<file path="src/rtl/pulse_shaper_pkg.sv">
// Shared types and constants for the GPIO pulse shaper.
// Imported by the shaper top and its saturating counters.
package pulse_shaper_pkg;

  typedef enum logic [1:0] {
    IDLE = 2'd0,
    HIGH = 2'd1,
    DEAD = 2'd2
  } state_t;

  localparam logic [15:0] WIDTH_DEF = 16'd5;
  localparam logic [15:0] DEAD_DEF  = 16'd0;

  // Cycle-counter load value; a zero length behaves as one cycle.
  function automatic logic [15:0] load_val(
    input logic [15:0] v
  );
    return (v == 16'd0) ? 16'd0 : 16'(v - 16'd1);
  endfunction

endpackage

</file>
<file path="src/rtl/pulse_shaper_sat_counter.sv">
// Saturating up-counter with clear taking priority over increment.
// Used for accept, drop and per-window accept counts.
module sat_counter
  import pulse_shaper_pkg::*;
#(
  parameter int W = 32
) (
  input  logic         clk,
  input  logic         rst_n,
  input  logic         clr,
  input  logic         inc,
  output logic [W-1:0] cnt
);

  logic full;

  assign full = &cnt;

  always_ff @(posedge clk) begin
    if (!rst_n) begin
      cnt <= '0;
    end else if (clr) begin
      cnt <= '0;
    end else if (inc && !full) begin
      cnt <= cnt + 1'b1;
    end
  end

endmodule

</file>
<file path="src/rtl/pulse_shaper.sv">
// Shapes single-cycle triggers into a programmable-width pulse plus
// dead time, with accept/drop statistics and a windowed rate.
module pulse_shaper
  import pulse_shaper_pkg::*;
#(
  parameter int          P_CNT_BITS    = 32,
  parameter int          P_RATE_WINDOW = 50_000_000,
  parameter logic [15:0] P_WIDTH_RST   = WIDTH_DEF,
  parameter logic [15:0] P_DEAD_RST    = DEAD_DEF
) (
  input  logic                  clk,
  input  logic                  rst_n,
  input  logic                  trig,
  input  logic                  enable,
  input  logic [15:0]           width,
  input  logic                  width_wr,
  input  logic [15:0]           deadtime,
  input  logic                  deadtime_wr,
  input  logic                  cnt_clr,
  output logic                  pulse_o,
  output logic                  busy,
  output logic [P_CNT_BITS-1:0] n_accept,
  output logic [P_CNT_BITS-1:0] n_drop,
  output logic [P_CNT_BITS-1:0] rate,
  output logic                  rate_valid
);

  localparam int WIN_W =
    (P_RATE_WINDOW > 1) ? $clog2(P_RATE_WINDOW) : 1;
  localparam logic [WIN_W-1:0] WIN_LAST =
    WIN_W'(P_RATE_WINDOW - 1);

  state_t      state_q;
  state_t      state_d;
  logic [15:0] tmr_q;
  logic [15:0] tmr_d;
  logic [15:0] width_q;
  logic [15:0] dead_q;
  logic [15:0] dead_cur;
  logic        hit;
  logic        accept;
  logic        drop;

  logic [WIN_W-1:0]      win_cnt;
  logic                  win_tc;
  logic [P_CNT_BITS-1:0] win_acc;
  logic [P_CNT_BITS-1:0] rate_nxt;

  assign hit = trig && enable;

  always_ff @(posedge clk) begin
    if (!rst_n) begin
      width_q <= P_WIDTH_RST;
      dead_q  <= P_DEAD_RST;
    end else begin
      if (width_wr) begin
        width_q <= width;
      end
      if (deadtime_wr) begin
        dead_q <= deadtime;
      end
    end
  end

  always_comb begin
    state_d = state_q;
    tmr_d   = tmr_q;
    accept  = 1'b0;
    drop    = 1'b0;
    unique case (state_q)
      IDLE: begin
        if (hit) begin
          accept  = 1'b1;
          state_d = HIGH;
          tmr_d   = load_val(width_q);
        end
      end
      HIGH: begin
        drop = hit;
        if (tmr_q == 16'd0) begin
          if (dead_cur != 16'd0) begin
            state_d = DEAD;
            tmr_d   = load_val(dead_cur);
          end else begin
            state_d = IDLE;
          end
        end else begin
          tmr_d = 16'(tmr_q - 16'd1);
        end
      end
      DEAD: begin
        drop = hit;
        if (tmr_q == 16'd0) begin
          state_d = IDLE;
        end else begin
          tmr_d = 16'(tmr_q - 16'd1);
        end
      end
      default: begin
        state_d = IDLE;
      end
    endcase
  end

  // Outputs decode the next state so they leave the flops aligned
  // with the state register.
  always_ff @(posedge clk) begin
    if (!rst_n) begin
      state_q  <= IDLE;
      tmr_q    <= '0;
      dead_cur <= P_DEAD_RST;
      pulse_o  <= 1'b0;
      busy     <= 1'b0;
    end else begin
      state_q <= state_d;
      tmr_q   <= tmr_d;
      pulse_o <= (state_d == HIGH);
      busy    <= (state_d != IDLE);
      if (accept) begin
        dead_cur <= dead_q;
      end
    end
  end

  sat_counter #(.W(P_CNT_BITS)) u_accept (
    .clk   (clk),
    .rst_n (rst_n),
    .clr   (cnt_clr),
    .inc   (accept),
    .cnt   (n_accept)
  );

  sat_counter #(.W(P_CNT_BITS)) u_drop (
    .clk   (clk),
    .rst_n (rst_n),
    .clr   (cnt_clr),
    .inc   (drop),
    .cnt   (n_drop)
  );

  sat_counter #(.W(P_CNT_BITS)) u_win_acc (
    .clk   (clk),
    .rst_n (rst_n),
    .clr   (cnt_clr || win_tc),
    .inc   (accept),
    .cnt   (win_acc)
  );

  assign win_tc = (win_cnt == WIN_LAST);

  // The terminal cycle's own accept belongs to the closing window.
  always_comb begin
    rate_nxt = win_acc;
    if (accept && !(&win_acc)) begin
      rate_nxt = win_acc + 1'b1;
    end
  end

  always_ff @(posedge clk) begin
    if (!rst_n) begin
      win_cnt    <= '0;
      rate       <= '0;
      rate_valid <= 1'b0;
    end else begin
      rate_valid <= 1'b0;
      if (cnt_clr) begin
        win_cnt <= '0;
      end else if (win_tc) begin
        win_cnt    <= '0;
        rate       <= rate_nxt;
        rate_valid <= 1'b1;
      end else begin
        win_cnt <= win_cnt + 1'b1;
      end
    end
  end

endmodule

</file>
<file path="config.mk">
export PLATFORM = asap7
export DESIGN_NAME = pulse_shaper
export DESIGN_NICKNAME = d
export VERILOG_FILES = /design/src/rtl/pulse_shaper_pkg.sv /design/src/rtl/pulse_shaper_sat_counter.sv /design/src/rtl/pulse_shaper.sv
export SDC_FILE = /design/constraint.sdc
export NUM_CORES = 1
export LEC_CHECK = 0
export BUFFER_PORTS_ARGS = -buffer_cell BUFx2_ASAP7_75t_R
export CORE_UTILIZATION = 57
export CORNER = BC
export CTS_CLUSTER_SIZE = 28
export DETAILED_ROUTE_END_ITERATION = 8
export PLACE_DENSITY = 0.88
export SLEW_MARGIN = 25
export SYNTH_ARGS = -nofsm -noshare
export SYNTH_HDL_FRONTEND = slang
export SYNTH_SLANG_ARGS = --single-unit
export TNS_END_PERCENT = 50
</file>
<file path="constraint.sdc">
# times in ps, capacitances in fF
create_clock -name clk -period 770 [get_ports clk]
set_clock_uncertainty 15 [all_clocks]
set_input_delay 38.5 -clock clk [delete_from_list [all_inputs] [get_ports clk]]
set_output_delay 38.5 -clock clk [all_outputs]
set_load 1 [all_outputs]
</file>
======== Word level (Yosys, flattened, before mapping) ========
Cells that the tools add are included.
word-level totals
  input port bits ......................... 39
  register bits after elaboration ......... 223
  memory bits (writable) .................. 0
  memories kept ........................... 0
  logic and storage cells ................. 70
  latch bits .............................. 0
  memory bits (read-only) ................. 0
operators by class
  add/subtract/negate cells ............... 7
  bitwise gates (word level) .............. 2
  div/mod/pow operators ................... 0
  $mul .................................... 0
  shift-type cells ........................ 0
  equality and inequality tests ........... 7
  magnitude comparators ................... 0
  mux-type cells .......................... 17
  reduce and logical (&&, ||, !) cells .... 24
operator list
  cell                                                  number
  adder 32 x 1 -> 32 bit (second input constant)        3
  2-to-1 mux 16 bit                                     6
  AND reduction 32 bit                                  3
  zero test 16 bit                                      3
  one-hot mux 16 bit (3 select lines)                   1
  subtractor 16 x 1 -> 16 bit (second input constant)   3
  2-to-1 mux 32 bit                                     1
  adder 26 x 1 -> 26 bit (second input constant)        1
  equality test 26 bit (second input constant)          1
  nonzero test 16 bit                                   1
  2-to-1 mux 2 bit                                      4
  one-hot mux 2 bit (3 select lines)                    1
  OR reduction 2 bit                                    3
  equality test 2 x 1 -> 1 bit (second input constant)  2
  logical AND 1 bit                                     4
  2-to-1 mux 1 bit                                      4
  != test 2 bit (second input constant)                 2
  AND reduction 4 bit                                   1
  zero test 1 bit                                       3
  != test 3 bit (second input constant)                 1
  nonzero test 3 bit                                    1
  OR reduction 3 bit                                    1
  equality test 2 bit (second input constant)           1
  zero test 2 bit                                       1
  other kinds (4)                                       5

======== Longest topological paths before layout ========
Gate-level depths: netlist of the first run.
  depth after elaboration ................. 5
  depth in mapped cells ................... 9
  depth with buffers taken out ............ 6

======== Hierarchy ========
From an unflattened synthesis of the first run, not the netlist that was laid out.
unflattened totals
  cells, all modules ...................... 1375
  area, all modules ....................... 177.949 µm²
modules (own cells, without submodules)
  module        times used  area each (µm²)  cells an instance  seq. area each (µm²)
  pulse_shaper  1           100.048          763                36.742
  sat_counter   3           25.967           204                9.331

======== Worst setup path before layout of the first run ========
Ideal clock, no wire load.
  path kind ............................... reg-to-reg
  from .................................... register win_cnt[0]
  to ...................................... register rate[25]
  data arrival time ....................... 244.4 ps
  setup time .............................. 15.1 ps
  clock period less this slack ............ 274.5 ps
  required time ........................... 739.9 ps
  stages on the path, launching flop included .. 9
  path slack .............................. 495.5 ps
  cell sequence ........................... DFFHQNx1 OR5x1 OR4x1 OR5x1 NOR2x1 BUFx3 BUFx3 AND3x1 OA21x2
between the ends
  word-level cells in the longest chain between the ends .. 2
RTL lines
  item                                  line                 text
  start: declaration                    pulse_shaper.sv:44   logic [WIN_W-1:0] win_cnt;
  start signal: assignment              pulse_shaper.sv:173  win_cnt <= win_cnt + 1'b1;
  equality test 26 bit                  pulse_shaper.sv:149  assign win_tc = (win_cnt == WIN_LAST);
  AND reduction 2 bit (no source line)  n/a
  end signal: assignment                pulse_shaper.sv:170  rate <= rate_nxt;
  end: declaration                      pulse_shaper.sv:24   output logic [P_CNT_BITS-1:0] rate,
No other way between the ends.
A chain may end at the register's enable or synchronous reset.

======== Worst setup path in the final report of the first run ========
  from .................................... register win_cnt[0]
  to ...................................... register rate[17]
Same word-level chain as after synthesis.

==> results of run 1 <==
==> registers in the layout, indices dropped and copies added (netlist names) <==
| register | flops |
|---|---|
| rate | 32 |
| u_accept.cnt | 32 |
| u_drop.cnt | 32 |
| u_win_acc.cnt | 32 |
| win_cnt | 26 |
| dead_cur | 16 |
| dead_q | 16 |
| tmr_q | 16 |
| width_q | 16 |
| busy | 1 |
| pulse_o | 1 |
| rate_valid | 1 |
| state_q | 1 |
==> cell usage in the layout, fill, tap and decap left out, types with 5 or more instances in the layout <==
cell type / n
AND2x2: 85
NOR2x1: 28
OAI21x1: 35
NAND2x1: 97
OA21x2: 48
XNOR2x2: 50
AND4x1: 16
BUFx8: 24
AOI21x1: 21
BUFx2: 240
INVx1: 163
OA31x2: 5
AO221x1: 5
XOR2x2: 10
OA211x2: 82
AOI211x1: 5
NOR3x1: 7
AND3x1: 94
OR3x1: 52
OR5x1: 24
DFFHQNx1: 222
AO21x1: 51
AO32x1: 13
BUFx4f: 5
BUFx12: 8
OR4x1: 32
OR2x2: 30
AND5x1: 12
==> worst max path at each step <==
| stage | endpoint | slack, ps | cells after the start |
|---|---|---|---|
| floorplan | rate[25] | 495 | 8 |
| global placement | tmr_q[11] | 412 | 6 |
| detailed placement | u_win_acc.cnt[11] | 415 | 4 |
| CTS | rate[17] | 441 | 6 |
| global route | rate[17] | 427 | 6 |
| finish | rate[17] | 430 | 6 |
==> power breakdown <==
group / total [µW] / internal, µW / switching, µW
logic: 180 / 99.0 / 81.1
registers: 475 / 456 / 19.3
clock network: 402 / 244 / 159
==> through the flow <==
stage / area (µm²) / utilization, %
final: 188 / 66.3
after global routing: 188 / 66.3
after CTS: 188 / 66.3
after detailed placement: 173 / 61.2
after global placement: 173 / 61.0
after floorplan: 164 / -
==> tightest hold or removal path, stage by stage <==
cell and delay [ps]:
BUFx2 10, BUFx2 15, BUFx2 13, OR3x1 16, NOR2x1 9
==> final cells by class <==
class	count	area, µm²
Tap cell	124	3.62
Inverter	163	7.13
Sequential cell	222	64.7
Clock inverter	1	0.0729
Timing Repair Buffer	240	17.7
Multi-Input combinational cell	826	87.0
Clock buffer	45	7.32
Fill cell	1322	95.4
==> cells by family (layout without fill, tap and decap cells) <==
group / count (synthesis) / count (layout) / share of synthesized area [%]
AOI/OAI and AO/OA: 272 / 272 / 18.9
xor gates and xnor gates: 60 / 60 / 5.87
buffers and inverters: 225 / 449 / 7.43
DFF: 222 / 222 / 39.5
and+or+nand+nor: 494 / 494 / 28.3
==> metal layers <==
layer	track usage, %	vias to the layer above	share of wire [%]
M5	2.23	0	3.3
M2	23.5	6445	36
M6	0	0	0
M1	-	4807	-
M3	22.9	718	52
M7	0	-	0
M4	2.78	130	9.2
==> what timing repair did <==
item	in CTS	in global routing
setup endpoints to repair	0	0
hold buffers	98	0
hold endpoints to repair	40	0
==> metrics.cfg, run 1 <==
[grt]
overflow=0
grt_pass1_wl_mm=5.23
grt_pass1_vias=11200
grt_usage_pct=10.6
grt_max_degree=68

[critical_path]
crit_buf_inv=0
cpPeakStageDelay_ps=68
crit_path_top_delay_cell=NOR2x1
critPathCaptureType=flop
cpLargestDelayFamily=simple AND/OR/NAND/NOR gates
path_common_cell=OR5x1
crit_arrival_ps=389
crit_type=flop to flop
cp-start-kind=flop
reg2reg_depth=6
timing.rr.start=win_cnt[0]
worstSetupStartpoint=win_cnt[0]
crit_chain=OR5x1, OR4x1, OR5x1, NOR2x1, AND3x1, OA21x2
reg2reg_to=rate[17]
critPathMaxFanout=29
cp_data_required_time_ps=819
r2r_slack_ps=430

[timing]
fin_crit_sh_pct=44.2
fmax_ghz=2.94
worst_slew_pin_slew_ps=204
tns_ps=0
postLayoutSetupSlackWorst_ps=430
relSlewSlack_pct=36.3
rsz0062_at_grt=no
whs_ps=5.21
setup_viol=0
finalCriticalPeriod_ps=340
slew_violations=0
hold_viol=0

[yosys]
yosysTopAreaCellShare_pct=39.5
syn-mean-instance-area_um2=0.129
syn_inst=1273
synth_async_sr_flop_share_pct=0
yosysTopAreaCell=DFFHQNx1
synthTopCellsByArea=DFFHQNx1 40%, OA211x2 5.8%, NAND2x1 5.2%
ys.flop_type=DFFHQNx1
yosys_warnings=1
syn-cell-area_um2=164
synth_common_cells=222 x DFFHQNx1, 163 x INVx1, 97 x NAND2x1
synthMostInstantiatedCell=DFFHQNx1
seq_area_frac_synth_pct=39.5
synth_nets=1312
yosysUniqueCellTypes=38
synth_seq_cells=222

[route]
ant_nets=0
totalWireLength_mm=3.25
wl_per_cell_um=2.00
vias=12100
wl_m3_mm=1.68
dr_wl_m4_um=300
drc=0
m2_length_mm=1.16
detailedRoute.firstIterationViolations=406
dr.pass1.iters=4
vias_per_cell=7.46

[worst_hold_path]
hp-start=cnt_clr
hold_path_depth=5
hp-class=input pin to flop
hold-path-endpoint=rate_valid

[cells_and_area]
antennaDiodeCount=0
area_growth_pct=14.5
fin_cells=1621
final_nets=1518
drive_gt1_share_pct=41.0

[clocking]
cts_inserted_buffers=26
postCtsSetupBuffers=0
cts.path.max_buffers=3
cts_resized=0
clk_pin_slew_ps=12
clock_latency_ps=72
tritoncts=done
cts-root-buf=BUFx4
clock_sinks=222
htree_levels=1

[place]
placed_cells=1477
gp_congestion=0.574
preCtsSetupSlack_ps=415
dp_hpwl_mm=2.18
io_buffers=137

[floorplan]
row_count=62
die-area_um2=359
coreArea_um2=283
start_util_pct=57.9
ios=138
die_h_um=19.0
die_w_um=19.0

[pwr]
total_power_uw=1060
powerDensity_nw_per_um2=5640
vdd_drop_max_mv=1.83
leakage_uw=0.123

[run]
maxCapViolations=0

[outcome]
outcome=finished, final reports clean

(Power assumes the default switching activity.)
==> run 2: changes to the inputs <==
Clock period 770 ps to 350 ps, I/O delays scaled along.
==> run 2 against run 1 <==
Against the previous run:
- hold slack worse by 1.1 ps
- count of clock-buffer cells in the layout up 1
- combinational power up 130%
- maximum frequency up 8.9%
- critical path type unchanged
- largest cell class unchanged
- critical endpoint is now u_drop.cnt[31]
- first-iteration DRC count is 3.4% lower
- via count grew 6.5%
==> metrics.cfg, run 2 (synthesized netlist as in run 1, its figures left out) <==
[timing]
worst_slew_pin_slew_ps=194  ; was 204 ps
tns_ps=0  ; unchanged
relSlewSlack_pct=39.4  ; was 36.3%
setup_viol=0  ; unchanged
hold_viol=0  ; unchanged
slew_violations=0  ; unchanged
fin_crit_sh_pct=89.2  ; was 44.2%
finalCriticalPeriod_ps=312  ; was 340 ps
fmax_ghz=3.20  ; was 2.94 GHz
rsz0062_at_grt=no  ; unchanged

[critical_path]
cpPeakStageDelay_ps=61  ; was 68 ps
cp-start-kind=flop  ; unchanged
cp_data_required_time_ps=394  ; was 819 ps
path_common_cell=OR5x1  ; unchanged
timing.rr.start=u_drop.cnt[0]  ; was win_cnt[0]
crit_arrival_ps=356  ; was 389 ps
crit_path_top_delay_cell=OR5x1  ; was NOR2x1
critPathCaptureType=flop  ; unchanged
reg2reg_depth=6  ; unchanged
crit_chain=OR5x1, OR3x2, OR3x1, OR5x1, OR4x1, AOI21x1  ; was OR5x1, OR4x1, OR5x1, NOR2x1, AND3x1, OA21x2
endpoint=u_drop.cnt[31]  ; was rate[17]
reg2reg_to=u_drop.cnt[31]  ; was rate[17]
critPathMaxFanout=11  ; was 29
worstSetupStartpoint=u_drop.cnt[0]  ; was win_cnt[0]
r2r_slack_ps=38  ; was 430 ps
crit_type=flop to flop  ; unchanged

[cells_and_area]
final_nets=1593  ; was 1518
antennaDiodeCount=0  ; unchanged
drive_gt1_share_pct=43.8  ; was 41.0%
final_cell_mix=317 x BUFx2, 222 x DFFHQNx1, 163 x INVx1, 97 x NAND2x1, 94 x AND3x1  ; was 240 x BUFx2, 222 x DFFHQNx1, 163 x INVx1, 97 x NAND2x1, 94 x AND3x1
final_common_cell=BUFx2  ; unchanged
utilization_pct=67.9  ; was 66.3%
area_growth_pct=17.3  ; was 14.5%

[pwr]
vdd_drop_max_mv=4.53  ; was 1.83 mV
powerDensity_nw_per_um2=11800  ; was 5640 nW/µm²
total_power_uw=2270  ; was 1060 µW
leakage_uw=0.125  ; was 0.123 µW

[clocking]
cts-root-buf=BUFx4  ; unchanged
tritoncts=done  ; unchanged
cts_resized=0  ; unchanged
postCtsSetupBuffers=0  ; unchanged
cts.path.max_buffers=3  ; unchanged
htree_levels=1  ; unchanged
clk_pin_slew_ps=13  ; was 12 ps
cts_inserted_buffers=26  ; unchanged
clock_sinks=222  ; unchanged
clock_latency_ps=74  ; was 72 ps

[grt]
grt_usage_pct=11.9  ; was 10.6%
grt_pass1_vias=11700  ; was 11200
grt_pass1_wl_mm=5.76  ; was 5.23 mm
grt_max_degree=60  ; was 68
overflow=0  ; unchanged

[floorplan]
start_util_pct=57.9  ; unchanged
ios=138  ; unchanged
die_h_um=19.0  ; unchanged
die-area_um2=359  ; unchanged
row_count=62  ; unchanged
die_w_um=19.0  ; unchanged
coreArea_um2=283  ; unchanged

[worst_hold_path]
hp-class=input pin to flop  ; unchanged
hp-start=enable  ; was cnt_clr

[route]
vias=12900  ; was 12100
dr_wl_m4_um=354  ; was 300 µm
m2_length_mm=1.24  ; was 1.16 mm
detailedRoute.firstIterationViolations=392  ; was 406
wl_per_cell_um=2.16  ; was 2.00 µm
totalWireLength_mm=3.66  ; was 3.25 mm
ant_nets=0  ; unchanged
drc=0  ; unchanged
dr.pass1.iters=4  ; unchanged
vias_per_cell=7.60  ; was 7.46
wl_m3_mm=1.94  ; was 1.68 mm

[run]
maxCapViolations=0  ; unchanged

[place]
io_buffers=137  ; unchanged
dp_hpwl_mm=2.22  ; was 2.18 mm
gp_congestion=0.581  ; was 0.574

[outcome]
outcome=finished, final reports clean  ; unchanged

-- run 2: cell count changes in the layout (fill, tap and decap cells not counted), sizes merged --
cell | previous run | this run
BUF | 285 | 361
INV | 164 | 163
-- run 2: what timing repair did --
item / 4_1_cts / 5_1_grt
hold buffers: 170 / 0
endpoints found under the setup margin: 0 / 0
endpoints found under the hold margin: 71 / 0
-- run 2: layout make-up --
type | instances | area [µm²]
fill | 1249 | 90.7
multi-input combinational | 826 | 87.0
timing repair buffer | 315 | 23.1
sequential | 222 | 64.7
clock buffer | 46 | 6.63
tap | 124 | 3.62
inverter | 163 | 7.13
-- run 2: through the flow --
stage                     instances  hold slack (ps)  cell area, µm²  setup slack, ps
after global routing           1696             3.40             192             33.6
after detailed placement       1480             24.0             173             47.1
after CTS                      1696             2.21             192             42.6
after global placement         1480             23.3             173             51.9
after floorplan                1273             13.2             164             75.5
final                          1696             4.12             192             37.8
-- run 2: power by group --
| group | switching (µW) | internal (µW) | total [µW] |
|---|---|---|---|
| clock network | 349 | 464 | 813 |
| logic | 182 | 224 | 406 |
| registers | 44.1 | 1000 | 1050 |
-- run 2: critical path, delay by kind of cell (launching register included) --
kind	cells	cell delay, ps
AOI/OAI and AO/OA	1	9
DFF	1	53
and+or+nand+nor	5	217
-- run 2: layer usage --
metal,up-vias,GRT usage (%),part of all wire (%)
M4,145,2.29,9.7
M7,-,0,0
M2,6846,25.5,34
M1,4957,-,-
M3,936,26.9,53
M6,0,0,0
M5,0,2.70,3.2
-- run 2: how the worst min path moves through the flow --
stage | end | slack, ps | depth (start not counted)
2_1_floorplan | dead_q[0] | 13 | 1
3_3_place_gp | win_cnt[19] | 23 | 1
3_5_place_dp | win_cnt[19] | 24 | 1
4_1_cts | u_drop.cnt[16] | 2 | 6
5_1_grt | width_q[0] | 3 | 7
6_report | u_drop.cnt[16] | 4 | 6
==> run 3: changes to the inputs <==
Clock period 350 ps to 360 ps, I/O delays scaled along.
==> run 3 against run 2 <==
Against the previous run:
- via count down 0.90%
- wire length down 0.60%
- maximum frequency up 0.49%
- power down 4.1%
- register-to-register slack better by 12 ps
- cell count down 0.18%
- sequential power about the same
- hold slack worse by 2.5 ps
- setup slack better by 12 ps
==> metrics.cfg, run 3 (synthesized netlist as in run 1, its figures left out) <==
[outcome]
outcome=finished, final reports clean  ; unchanged

[cells_and_area]
final_nets=1590  ; was 1593
area_growth_pct=17.0  ; was 17.3%
fillers=1190  ; was 1249
drive_gt1_share_pct=43.7  ; was 43.8%
antennaDiodeCount=0  ; unchanged
final_cell_mix=316 x BUFx2, 222 x DFFHQNx1, 163 x INVx1, 97 x NAND2x1, 94 x AND3x1  ; was 317 x BUFx2, 222 x DFFHQNx1, 163 x INVx1, 97 x NAND2x1, 94 x AND3x1
final_common_cell=BUFx2  ; unchanged

[critical_path]
timing.rr.start=u_drop.cnt[0]  ; unchanged
crit_buf_inv=0  ; unchanged
reg2reg_depth=6  ; unchanged
cp.depth=6  ; unchanged
critPathCaptureType=flop  ; unchanged
crit_chain=OR5x1, OR3x2, OR3x1, OR5x1, OR4x1, AOI21x1  ; unchanged
cp-start-kind=flop  ; unchanged
r2r_slack_ps=49  ; was 38 ps
crit_arrival_ps=354  ; was 356 ps
endpoint=u_drop.cnt[31]  ; unchanged
reg2reg_to=u_drop.cnt[31]  ; unchanged
path_common_cell=OR5x1  ; unchanged
cp_data_required_time_ps=404  ; was 394 ps
crit_type=flop to flop  ; unchanged
critPathMaxFanout=11  ; unchanged
cpLargestDelayFamily=simple AND/OR/NAND/NOR gates  ; unchanged
worstSetupStartpoint=u_drop.cnt[0]  ; unchanged
cpPeakStageDelay_ps=61  ; about the same
crit_path_top_delay_cell=OR5x1  ; unchanged

[grt]
overflow=0  ; unchanged
grt_max_degree=77  ; was 60
grt_pass1_vias=11800  ; was 11700
grt_pass1_wl_mm=5.76  ; about the same
grt_usage_pct=12.0  ; was 11.9%

[timing]
setup_viol=0  ; unchanged
whs_ps=1.58  ; was 4.12 ps
fmax_ghz=3.22  ; was 3.20 GHz
relSlewSlack_pct=39.3  ; was 39.4%
finalCriticalPeriod_ps=311  ; was 312 ps
worst_slew_pin_slew_ps=194  ; about the same
rsz0062_at_grt=no  ; unchanged
tns_ps=0  ; unchanged
slew_violations=0  ; unchanged
fin_crit_sh_pct=86.3  ; was 89.2%
hold_viol=0  ; unchanged

[clocking]
clock_sinks=222  ; unchanged
cts_inserted_buffers=26  ; unchanged
clock_latency_ps=73  ; was 74 ps
cts.path.max_buffers=3  ; unchanged
cts_resized=0  ; unchanged
cts-root-buf=BUFx4  ; unchanged
htree_levels=1  ; unchanged
clk_pin_slew_ps=13  ; about the same
ctsHoldBuffers=169  ; was 170
tritoncts=done  ; unchanged
postCtsSetupBuffers=0  ; unchanged

[floorplan]
start_util_pct=57.9  ; unchanged
die_h_um=19.0  ; unchanged
ios=138  ; unchanged
die-area_um2=359  ; unchanged
row_count=62  ; unchanged
die_w_um=19.0  ; unchanged
coreArea_um2=283  ; unchanged

[route]
totalWireLength_mm=3.64  ; was 3.66 mm
dr_wl_m4_um=354  ; unchanged
wl_per_cell_um=2.15  ; was 2.16 µm
detailedRoute.firstIterationViolations=370  ; was 392
dr.pass1.iters=4  ; unchanged
wl_m3_mm=1.91  ; was 1.94 mm
drc=0  ; unchanged
m2_length_mm=1.24  ; about the same
vias=12800  ; was 12900
vias_per_cell=7.54  ; was 7.60
ant_nets=0  ; unchanged

[place]
io_buffers=137  ; unchanged
dp_hpwl_mm=2.20  ; was 2.22 mm
gp_congestion=0.564  ; was 0.581

[pwr]
leakage_uw=0.125  ; about the same
vdd_drop_max_mv=3.93  ; was 4.53 mV
powerDensity_nw_per_um2=11300  ; was 11800 nW/µm²

[worst_hold_path]
hp-class=input pin to flop  ; unchanged

[run]
maxCapViolations=0  ; unchanged

run 3: changes by cell type in the layout (fill, tap and decap cells not counted), sizes merged:
| cell | previous run | this run |
|---|---|---|
| INV | 163 | 164 |
| BUF | 361 | 357 |
run 3: report_power, final:
part           internal, µW  switching [µW]
registers               976            42.9
logic                   219             179
clock network           422             336
run 3: metal layers:
metal | part of all wire [%] | global-route usage, %
M6 | 0 | 0
M5 | 3.8 | 2.96
M3 | 52 | 26.7
M4 | 9.7 | 2.61
M2 | 34 | 25.4
M7 | 0 | 0
run 3: final cells by class:
class                           instances  area (µm²)  share of cell area [%]
Clock buffer                           45        6.28                    3.28
Timing Repair Buffer                  312        22.9                    12.0
Sequential cell                       222        64.7                    33.8
Multi-Input combinational cell        826        87.0                    45.4
Inverter                              163        7.13                    3.72
Clock inverter                          1      0.0729                  0.0380
Tap cell                              124        3.62                    1.89
run 3: worst min-delay path by stage:
stage                                end  cells past startpoint  slack [ps]        start
after floorplan                dead_q[0]                      1          14  deadtime[0]
after global placement       win_cnt[19]                      1          23  win_cnt[19]
after detailed placement     win_cnt[19]                      1          24  win_cnt[19]
after CTS                       rate[15]                      6         0.7        rst_n
after global routing      u_drop.cnt[11]                      6         0.8      cnt_clr
final                           rate[13]                      6           2      cnt_clr
run 3: worst register-to-register path: cells and delay by family, from the launching register on:
| kind | cells | stage delay (ps) |
|---|---|---|
| AND/OR/NAND/NOR | 5 | 220 |
| AO/OA/AOI/OAI | 1 | 9 |
| flip-flops | 1 | 53 |
run 3: through the flow:
stage / total power (µW) / std cells / instance area, µm² / setup slack (ps) / utilization [%]
after detailed placement: 1390 / 1478 / 173 / 55.5 / 61.2
after global routing: 2220 / 1693 / 192 / 43.4 / 67.8
final: 2170 / 1693 / 192 / 49.3 / 67.8
after global placement: 1380 / 1478 / 173 / 60.3 / 61.2
after CTS: 2160 / 1693 / 192 / 54.0 / 67.8
after floorplan: 1350 / 1273 / 164 / 85.5 / -
